File: config.mk
export PLATFORM = asap7
export DESIGN_NAME = coin_input_conditioner
export DESIGN_NICKNAME = d
export VERILOG_FILES = /design/src/rtl/coin_input_conditioner.sv
export SDC_FILE = /design/constraint.sdc
export NUM_CORES = 1
export LEC_CHECK = 0
export BUFFER_PORTS_ARGS = -buffer_cell BUFx4_ASAP7_75t_R
export CAP_MARGIN = 25
export CORE_MARGIN = 1
export CORE_UTILIZATION = 25
export CORNER = WC
export CTS_CLUSTER_DIAMETER = 5
export DETAILED_ROUTE_END_ITERATION = 7
export PLACE_DENSITY_LB_ADDON = 0.15
export SYNTH_ARGS = -nofsm -noshare
export SYNTH_HDL_FRONTEND = slang
export SYNTH_SLANG_ARGS = --single-unit
export TNS_END_PERCENT = 50
File: constraint.sdc
# times in ps, capacitances in fF
create_clock -name clk -period 426 [get_ports clk]
set_input_delay 127.8 -clock clk [delete_from_list [all_inputs] [get_ports clk]]
set_output_delay 127.8 -clock clk [all_outputs]
set_load 5 [all_outputs]
File: src/rtl/coin_input_conditioner.sv
// Coin pushbutton front end: synchronises, debounces and edge-detects three buttons, queues
// presses and issues spaced, one-hot, single-cycle coin pulses to the vending FSM.
module coin_input_conditioner #(
    parameter int DEBOUNCE_CYCLES = 1000000,
    parameter int GAP_CYCLES      = 4
) (
    input  logic       clk,
    input  logic       reset,
    input  logic       btn_nickel,
    input  logic       btn_dime,
    input  logic       btn_quarter,
    output logic [2:0] coin,
    output logic       busy,
    output logic       coin_dropped
);
    localparam int DB_W  = $clog2(DEBOUNCE_CYCLES + 1);
    localparam int GAP_W = $clog2(GAP_CYCLES + 1);
    localparam logic [DB_W-1:0]  DB_LAST  = DB_W'(DEBOUNCE_CYCLES - 1);
    localparam logic [GAP_W-1:0] GAP_LAST = GAP_W'(GAP_CYCLES - 1);

    typedef enum logic [1:0] {
        IDLE  = 2'd0,
        PULSE = 2'd1,
        GAP   = 2'd2
    } state_t;

    // Nickel has priority over dime, dime over quarter.
    function automatic logic [2:0] lowest_onehot(input logic [2:0] req);
        logic [2:0] sel;
        sel = 3'b000;
        if (req[0]) begin
            sel = 3'b001;
        end else if (req[1]) begin
            sel = 3'b010;
        end else if (req[2]) begin
            sel = 3'b100;
        end else begin
            sel = 3'b000;
        end
        return sel;
    endfunction

    logic [2:0] btn_s;
    logic [2:0] db_s;
    logic [2:0] db_q_s;
    logic [2:0] rise_s;

    assign btn_s  = {btn_quarter, btn_dime, btn_nickel};
    assign rise_s = db_s & ~db_q_s;

    genvar ch;
    generate
        for (ch = 0; ch < 3; ch++) begin : g_chan
            logic            sync1_r;
            logic            sync2_r;
            logic            db_r;
            logic            db_q_r;
            logic [DB_W-1:0] cnt_r;

            // Per-button synchroniser, debounce counter and debounced-level history
            always_ff @(posedge clk) begin
                if (reset) begin
                    sync1_r <= 1'b0;
                    sync2_r <= 1'b0;
                    db_r    <= 1'b0;
                    db_q_r  <= 1'b0;
                    cnt_r   <= {DB_W{1'b0}};
                end else begin
                    sync1_r <= btn_s[ch];
                    sync2_r <= sync1_r;
                    db_q_r  <= db_r;
                    if (sync2_r == db_r) begin
                        cnt_r <= {DB_W{1'b0}};
                    end else if (cnt_r == DB_LAST) begin
                        db_r  <= ~db_r;
                        cnt_r <= {DB_W{1'b0}};
                    end else begin
                        cnt_r <= cnt_r + DB_W'(1'b1);
                    end
                end
            end

            assign db_s[ch]   = db_r;
            assign db_q_s[ch] = db_q_r;
        end
    endgenerate

    state_t           state_r;
    state_t           state_nxt_s;
    logic [GAP_W-1:0] gap_cnt_r;
    logic [GAP_W-1:0] gap_cnt_nxt_s;
    logic [2:0]       pend_r;
    logic [2:0]       pend_nxt_s;
    logic [2:0]       grant_s;
    logic [2:0]       drop_s;
    logic [2:0]       coin_nxt_s;
    logic [2:0]       coin_r;
    logic             busy_r;
    logic             dropped_r;

    // Arbiter next state, grant selection and pending-flag update
    always_comb begin
        state_nxt_s   = state_r;
        gap_cnt_nxt_s = gap_cnt_r;
        grant_s       = 3'b000;
        coin_nxt_s    = 3'b000;
        case (state_r)
            IDLE: begin
                if (pend_r != 3'b000) begin
                    grant_s     = lowest_onehot(pend_r);
                    coin_nxt_s  = grant_s;
                    state_nxt_s = PULSE;
                end else begin
                    state_nxt_s = IDLE;
                end
            end
            PULSE: begin
                state_nxt_s   = GAP;
                gap_cnt_nxt_s = {GAP_W{1'b0}};
            end
            GAP: begin
                if (gap_cnt_r == GAP_LAST) begin
                    state_nxt_s = IDLE;
                end else begin
                    gap_cnt_nxt_s = gap_cnt_r + GAP_W'(1'b1);
                end
            end
            default: begin
                state_nxt_s = IDLE;
            end
        endcase
        // A new press on an already-queued button that is not being served is lost.
        drop_s     = rise_s & pend_r & ~grant_s;
        pend_nxt_s = (pend_r & ~grant_s) | rise_s;
    end

    // Arbiter state, pending flags and registered outputs
    always_ff @(posedge clk) begin
        if (reset) begin
            state_r   <= IDLE;
            gap_cnt_r <= {GAP_W{1'b0}};
            pend_r    <= 3'b000;
            coin_r    <= 3'b000;
            busy_r    <= 1'b0;
            dropped_r <= 1'b0;
        end else begin
            state_r   <= state_nxt_s;
            gap_cnt_r <= gap_cnt_nxt_s;
            pend_r    <= pend_nxt_s;
            coin_r    <= coin_nxt_s;
            busy_r    <= (state_nxt_s != IDLE);
            dropped_r <= |drop_s;
        end
    end

    assign coin         = coin_r;
    assign busy         = busy_r;
    assign coin_dropped = dropped_r;

endmodule

==> results of run 1 <==
kinds of logic after synthesis:
| family | after synthesis | share of synthesized area |
|---|---|---|
| AOI/OAI and AO/OA | 37 | 0.0794 |
| xor gates and xnor gates | 20 | 0.0622 |
| buffers and inverters | 49 | 0.0523 |
| DFF | 85 | 0.480 |
| and+or+nand+nor | 183 | 0.326 |
final timing paths:
path                                     to                          start  slack (ps)
max          g_chan[2].cnt_r[16]$_SDFF_PP0_  g_chan[2].cnt_r[0]$_SDFF_PP0_          -4
max reg2reg  g_chan[2].cnt_r[16]$_SDFF_PP0_  g_chan[2].cnt_r[0]$_SDFF_PP0_          -4
min reg2reg    g_chan[0].sync2_r$_SDFF_PP0_   g_chan[0].sync1_r$_SDFF_PP0_          68
min            g_chan[0].sync2_r$_SDFF_PP0_   g_chan[0].sync1_r$_SDFF_PP0_          68
cell usage after synthesis (3+ instances only):
cell      number
AO21x1         7
OR4x1         16
OR5x1          7
OA211x2        6
INVx1         31
NAND2x1       32
NOR2x1        16
OR3x1         23
BUFx2         16
XOR2x2        13
DFFHQNx1      85
AND5x1         3
XNOR2x2        7
AND4x1         3
AND3x1        45
AND2x2        25
OAI21x1       16
OR2x2          9
OA21x2         5
what timing repair did:
| action | CTS | global route |
|---|---|---|
| setup endpoints to repair | 4 | 21 |
| setup buffers | 1 | 5 |
| resized for setup | 1 | 5 |
| gates cloned | 0 | 1 |
| pin swaps | 7 | 9 |
| hold buffers | 0 | 0 |
final cells by class:
cell class,count,area [sq um]
fillers,903,140
flip-flops and latches,85,24.8
multi-input cells,240,24.1
repair buffers,73,5.89
well taps,104,3.03
clock buffers,13,1.75
inverters,31,1.36
clock inverters,3,0.277
sequential cells by signal (all words and copies together), names as in the netlist:
register,count
gap_cnt_r,3
coin_dropped,1
state_r,2
g_chan.sync1_r,3
busy,1
g_chan.db_r,3
coin,3
pend_r,3
g_chan.db_q_r,3
g_chan.cnt_r,60
g_chan.sync2_r,3
critical path, cell delays in order (launching register included):
cell	delay, ps
DFFHQNx1	87
OR5x1	80
OR5x1	86
OR4x1	78
XOR2x2	58
AND2x4	27
where the power goes:
group / switching (mW) / internal [mW]
sequential: 0.000448 / 0.185
combinational: 0.00334 / 0.00306
clock: 0.0653 / 0.0641
per-layer routing:
layer  share of wire  vias to the layer above  wire, um
M7                 0                        -         0
M6                 0                        0         0
M5             0.029                        0        23
M4             0.048                       15        38
M3              0.43                       84       342
M2              0.49                     1729       386
M1                 -                     1394         -
per-stage QoR:
stage,power (mW),util
after CTS,0.326,0.302
after global routing,0.331,0.305
after global placement,0.201,0.292
final,0.322,0.305
after detailed placement,0.201,0.292
after floorplan,0.199,-
==> results.md, run 1 <==
- Run status: finished with violations
- Failing checks: negative setup slack
- Syn Inst Count: ~370
- Crit share post-route: 1.01
- Max-cap violation count: 0
- Fin Setup TNS: -6.19 ps
- Post-synth cell types: 26
- Worst hold margin: between 60 and 70 ps
- Primary FF master, synth: DFFHQNx1
- DRT iter0 DRCs: between 60 and 70
- Largest net degree at the start of global routing: 21
- FF-to-FF path depth: 5
- Cell accounting for the most synthesized area: DFFHQNx1
- Post-synth ARST share: 0
- Clock edge transition at the registers on the reported setup and hold paths: around 40 ps
- Static Leakage: between 800 and 900 nW
- Routing usage on M2: 0.0888
- Avg Cell Area, Syn: between 0.1 and 0.15 sq um
- GR Layer Usage M3: 0.0662
- Core area: around 200 sq um
- CTS Buffer Depth: 2
- Congestion Overflow GR: 0
- Post-route DRC: 0
- Pre-CTS setup slack: -4.23 ps
- Vias per cell: 5.87
- Top-area cell type share of the netlist area: 0.480
- DR vias: ~3200
- M4 Use GR: 0.0134
- Number of global-route vias before repair: slightly above 3000
- Initial Util: 0.257
- Number of inserted diodes: 0
- Tot GR Track Use: 0.0379
- Most Crowded Layer GR: M2
- CTS H-tree lvls: 3
- Num rows: 52
- Slew headroom: 0.716
- F_max: 2320 MHz
- Worst path arrival time: about 510 ps
- Hold crit path type: reg -> reg
- Hold depth: 1
- Num CTS Buffers: 9
- Commonest non-fill, non-tap cells in the layout: 85 x DFFHQNx1, 56 x BUFx2, 45 x AND3x1
- IO buf count: 9
- Req. time, crit path: 507 ps
- Finish-stage setup viols: 3
- Cell total after placement: approximately 530
- Setup CP Type: reg -> reg
- Die height: between 15 and 20 um
- Chip width: approximately 16 um
- Syn nets: ~380
- Fin. max-slew vios: 0
- CTS Root Cell: BUFx4
- Type of origin of the critical path: register
- P per Cell Area: between 5000 and 6000 mW/mm^2
- Nets: between 400 and 500
- Clock Latency Late Sink: 95 ps
- DRT Wirelength: 791 um
- Final HPWL DP: roughly 560 um
- CTS tree: done
- Area Overhead vs Synth: 18.7%
- Synthesized flop and latch total: 85
- Yosys Warn Count: 1
- Synth area leaders: DFFHQNx1 48%, AND3x1 7.6%, NAND2x1 5.4%
- Fin worst setup slack: -4.14 ps
- Final cell count without fillers: approximately 550
- GP Congestion: approximately 0.53
- Io pins: 10
- Max Clock Skew: between 6 and 7 ps
- Crit-path max FO: 3
- Critical path endpoint category: register
- Worst slew pin tran: just over 90 ps
- Fin area: roughly 61 sq um
- Post-route ant nets: 0
- Pre-Repair DR Iteration Count: 3
- Die area: roughly 270 sq um
- RSZ-0062 raised after global routing: true
- Final Hold Vio Count: 0
- Sequential share of the synthesized area: 0.480
- # clock sinks: between 80 and 90
- Commonest non-fill, non-tap cell in the layout: DFFHQNx1
- DR WL/cell: approximately 1.4 um
- Post-DP Area: between 50 and 60 sq um
- First-pass GRT wire length: 1300 um
- Min Tclk post-route: between 400 and 500 ps
- Mapped Area: about 52 sq um
- VDD IR-drop max: 1260 uV
- Layout cell share with drive strength beyond 1: 0.355
Power figures use the tool's default switching activity.
==> run 2, diff against run 1 <==
--- a/config.mk
+++ b/config.mk
@@ -12,7 +12,7 @@
 export CORNER = WC
 export CTS_CLUSTER_DIAMETER = 5
 export DETAILED_ROUTE_END_ITERATION = 7
-export PLACE_DENSITY_LB_ADDON = 0.15
+export PLACE_DENSITY_LB_ADDON = 0.25
 export SYNTH_ARGS = -nofsm -noshare
 export SYNTH_HDL_FRONTEND = slang
 export SYNTH_SLANG_ARGS = --single-unit
==> results.md, run 2 (synthesis results as in run 1) <==
- Run status: finished with violations
- Failing checks: negative setup slack
- CTS tree: done
- Chip width: around 16 um
- Type of origin of the critical path: register
- Pre-Repair DR Iteration Count: 4
- Io pins: 10
- Die area: 268 sq um
- Slowest CP cell: DFFHQNx1
- Crit-path max FO: 3
- CP Cell Sequence: OR5x1 > OR5x1 > OR4x1 > XOR2x2 > AND2x4
- Cell total after placement: between 500 and 600
- RR Startpoint: g_chan[2].cnt_r[3]$_SDFF_PP0_
- Req. time, crit path: 504 ps
- CP peak stage delay: roughly 87 ps
- Largest net degree at the start of global routing: 21
- Initial Util: 0.257
- Most common cell on crit path: OR5x1
- Clock edge transition at the registers on the reported setup and hold paths: roughly 40 ps
- Hold depth: 1
- Area Overhead vs Synth: 20.9%
- Die height: 16.4 um
- Post-DP Area: around 60 sq um
- Final cell count without fillers: approximately 550
- Num CTS Buffers: 9
- DR WL/cell: 1.41 um
- Critical path endpoint category: register
- VDD IR-drop max: 2200 uV
- Fin worst setup slack: -7.68 ps
- IO buf count: 9
- FF-to-FF End: g_chan[2].cnt_r[16]$_SDFF_PP0_
- F_max: 2310 MHz
- Final HPWL DP: 560 um
- Tot GR Track Use: 0.0385
- First-pass GRT wire length: about 1300 um
- Max reg flops: 60
- Congestion Overflow GR: 0
- WHS Endpoint: g_chan[2].sync2_r$_SDFF_PP0_
- Number of global-route vias before repair: about 3100
- Largest register by flop count: g_chan.cnt_r
- Core area: 201 sq um
- Worst path arrival time: just over 500 ps
- Pre-CTS setup slack: -5.49 ps
- Fin. max-slew vios: 0
- CTS Root Cell: BUFx4
- Max Clock Skew: around 7 ps
- # clock sinks: 85
- Nets: 450
- Post-layout util: 0.310
- Number of inserted diodes: 0
- Hold Startpoint: g_chan[2].sync1_r$_SDFF_PP0_
- Crit share post-route: 1.02
- Setup CP Type: reg -> reg
- CTS H-tree lvls: 3
- Total power: 0.362 mW
- Internal reg-to-reg setup slack: -8 ps
- Max-cap violation count: 0
- Post-route ant nets: 0
- Commonest non-fill, non-tap cell in the layout: DFFHQNx1
- Min Tclk post-route: 434 ps
- FF-to-FF path depth: 5
- Fin area: ~62 sq um
- Fin Setup TNS: -21.4 ps
- Vias per cell: slightly below 6
- Final Hold Vio Count: 0
- CTS Buffer Depth: 2
- Commonest non-fill, non-tap cells in the layout: 85 x DFFHQNx1, 62 x BUFx2, 45 x AND3x1
- Finish-stage setup viols: 3
- Layout cell share with drive strength beyond 1: 0.364
- Fill cell total of the finished layout: just over 900
- DRT iter0 DRCs: 50
- P per Cell Area: 5810 mW/mm^2
- Worst slew pin tran: approximately 86 ps
- Hold crit path type: reg -> reg
- Hold_buf cts: 0
- DR vias: about 3200
- Static Leakage: ~850 nW
- RSZ-0062 raised after global routing: true
- GP Congestion: around 0.54
- DRT Wirelength: roughly 780 um
- Clock Latency Late Sink: 96 ps
- Crit-path leading delay family: simple AND/OR/NAND/NOR gates
- Worst Path Buf+Inv: 0
- Slew headroom: 0.730
- Num rows: 52
- Post-route DRC: 0
- Worst hold margin: between 60 and 70 ps
## run 2: layout make-up
class / count / area [sq um] / area share
flip-flops and latches: 85 / 24.8 / 0.397
inverters: 31 / 1.36 / 0.0217
multi-input cells: 240 / 24.1 / 0.387
clock inverters: 1 / 0.0729 / 0.00117
repair buffers: 78 / 6.23 / 0.0998
clock buffers: 15 / 2.76 / 0.0442
well taps: 104 / 3.03 / 0.0486
## run 2: worst max path at each step
stage / cells after the start / endpoint / slack, ps / from
3_3_place_gp: 5 / g_chan[2].cnt_r[16]$_SDFF_PP0_ / 0.3 / g_chan[2].cnt_r[4]$_SDFF_PP0_
4_1_cts: 5 / g_chan[2].cnt_r[16]$_SDFF_PP0_ / -8 / g_chan[2].cnt_r[4]$_SDFF_PP0_
6_report: 5 / g_chan[2].cnt_r[16]$_SDFF_PP0_ / -8 / g_chan[2].cnt_r[3]$_SDFF_PP0_
5_1_grt: 5 / g_chan[2].cnt_r[16]$_SDFF_PP0_ / -16 / g_chan[2].cnt_r[3]$_SDFF_PP0_
3_5_place_dp: 5 / g_chan[2].cnt_r[16]$_SDFF_PP0_ / -5 / g_chan[2].cnt_r[4]$_SDFF_PP0_
2_1_floorplan: 7 / g_chan[2].cnt_r[16]$_SDFF_PP0_ / -65 / g_chan[2].cnt_r[0]$_SDFF_PP0_
## run 2: per-layer routing
metal | vias to the layer above | track usage | wire length (um)
M1 | 1404 | - | -
M2 | 1713 | 0.0876 | 371
M3 | 63 | 0.0698 | 359
M4 | 12 | 0.0183 | 35
M5 | 0 | 0.0139 | 16
M6 | 0 | 0 | 0
M7 | - | 0 | 0
## run 2: repair_timing
item                                    in CTS  in global routing
setup buffers                                1                  8
endpoints found under the setup margin       8                 24
pin swaps                                    2                 11
endpoints found under the hold margin        0                  0
gates resized for setup                      1                  3
## run 2: report_power, final
group / internal (mW) / switching, mW
registers: 0.185 / 0.000455
clock network: 0.104 / 0.0650
logic: 0.00305 / 0.00327
total: 0.293 / 0.0688
==> run 3, diff against run 2 <==
--- a/config.mk
+++ b/config.mk
@@ -13,6 +13,7 @@
 export CTS_CLUSTER_DIAMETER = 5
 export DETAILED_ROUTE_END_ITERATION = 7
 export PLACE_DENSITY_LB_ADDON = 0.25
+export SETUP_SLACK_MARGIN = 5.0
 export SYNTH_ARGS = -nofsm -noshare
 export SYNTH_HDL_FRONTEND = slang
 export SYNTH_SLANG_ARGS = --single-unit
==> results.md, run 3 (synthesis results as in run 1) <==
- Max Clock Skew: 7.41 ps
- Clock edge transition at the registers on the reported setup and hold paths: approximately 44 ps
- Clock Latency Late Sink: around 96 ps
- Core area: ~200 sq um
- Largest net degree at the start of global routing: 21
- Final HPWL DP: 536 um
- Slew headroom: 0.726
- Hold_buf cts: 0
- Finish-stage setup viols: 4
- Run status: finished with violations
- Crit share post-route: 1.04
- Number of global-route vias before repair: 3014
- Initial Util: 0.257
- Tot GR Track Use: 0.0373
- Area Overhead vs Synth: 19.5%
- Static Leakage: 833 nW
- Num CTS Buffers: 9
- Fin area: roughly 62 sq um
- First-pass GRT wire length: 1300 um
- Number of inserted diodes: 0
- VDD IR-drop max: 1160 uV
- Hold crit path type: reg -> reg
- Total power: 0.335 mW
- Num rows: between 50 and 60
- Largest register by flop count: g_chan.cnt_r
- Register Area: roughly 25 sq um
- Area of the multi-input gates: about 24 sq um
- Setup CP Type: reg -> reg
- Req. time, crit path: between 500 and 600 ps
- DR WL/cell: 1.38 um
- CTS tree: done
- Worst hold margin: 63.6 ps
- Min Tclk post-route: approximately 440 ps
- Pre-Repair DR Iteration Count: 4
- # clock sinks: 85
- Chip width: roughly 16 um
- Post-layout util: 0.307
- Type of origin of the critical path: register
- Vias per cell: 5.78
- Post-DP Area: about 58 sq um
- WL M4: ~26 um
- Critical path endpoint category: register
- M3 Routed Length: between 300 and 400 um
- CTS Root Cell: BUFx4
- Pre-CTS setup slack: -17.9 ps
- Commonest non-fill, non-tap cells in the layout: 85 x DFFHQNx1, 55 x BUFx2, 44 x AND3x1
- Max-cap violation count: 0
- Congestion Overflow GR: 0
- Post-route ant nets: 0
- Failing checks: negative setup slack
- Io pins: 10
- Commonest non-fill, non-tap cell in the layout: DFFHQNx1
- Die area: approximately 270 sq um
- Fin. max-slew vios: 0
- Post-route DRC: 0
- Max reg flops: 60
- DRT Wirelength: 759 um
- CTS Buffer Depth: 2
- CTS H-tree lvls: 3
- Worst path arrival time: between 500 and 600 ps
- Fill cell total of the finished layout: roughly 900
- P per Cell Area: between 5000 and 6000 mW/mm^2
- Final Hold Vio Count: 0
- Fin worst setup slack: -16.7 ps
- DRT iter0 DRCs: 66
- Nets: between 400 and 500
- GP Congestion: roughly 0.54
- Die height: ~16 um
- Worst slew pin tran: 87.6 ps
- RSZ-0062 raised after global routing: true
- Crit-path max FO: 5
- WL M2: 358 um
- Layout cell share with drive strength beyond 1: 0.359
- DR vias: 3181
- IO buf count: 9
- F_max: ~2300 MHz
==> run 3: layout make-up <==
cell class / instances / area share
well taps: 104 / 0.0492
inverters: 31 / 0.0220
clock buffers: 12 / 0.0310
multi-input cells: 240 / 0.391
clock inverters: 4 / 0.00639
flip-flops and latches: 85 / 0.402
repair buffers: 74 / 0.0979
==> run 3: repair_timing <==
item / in CTS / in global routing
endpoints found under the setup margin: 12 / 26
resized for setup: 2 / 5
cloned: 0 / 0
pin swaps: 12 / 15
setup buffers: 4 / 9
==> run 3: stage by stage <==
step / std cells / TNS [ps]
after floorplan: 374 / -465
after detailed placement: 521 / -33.5
after CTS: 541 / -44.0
after global placement: 521 / -21.2
final: 550 / -42.2
after global routing: 550 / -129
==> run 3: power by group <==
part           internal, mW  total, mW  switching (mW)
sequential            0.185      0.186        0.000426
combinational       0.00302    0.00685         0.00326
clock                0.0746      0.143          0.0679
==> run 3: path summary, 6_finish.rpt <==
| check | slack (ps) | startpoint | depth (start not counted) | end |
|---|---|---|---|---|
| setup / recovery | -17 | g_chan[2].cnt_r[4]$_SDFF_PP0_ | 5 | g_chan[2].cnt_r[16]$_SDFF_PP0_ |
| hold / removal | 64 | g_chan[0].sync1_r$_SDFF_PP0_ | 1 | g_chan[0].sync2_r$_SDFF_PP0_ |
| setup reg to reg | -17 | g_chan[2].cnt_r[4]$_SDFF_PP0_ | 5 | g_chan[2].cnt_r[16]$_SDFF_PP0_ |
| hold reg to reg | 64 | g_chan[0].sync1_r$_SDFF_PP0_ | 1 | g_chan[0].sync2_r$_SDFF_PP0_ |
==> run 3: worst max-delay path, stage by stage, from the launching register on <==
cell and delay, ps:
DFFHQNx1 86, OR5x1 80, OR5x1 95, OR4x1 79, XOR2x2 57, AND2x4 26
==> run 3: per-layer routing <==
metal | track usage | vias up | share of wire
M3 | 0.0663 | 65 | 0.45
M7 | 0 | - | 0
M5 | 0.0211 | 0 | 0.040
M2 | 0.0866 | 1701 | 0.47
M6 | 0 | 0 | 0
M4 | 0.0103 | 19 | 0.034
M1 | - | 1396 | -
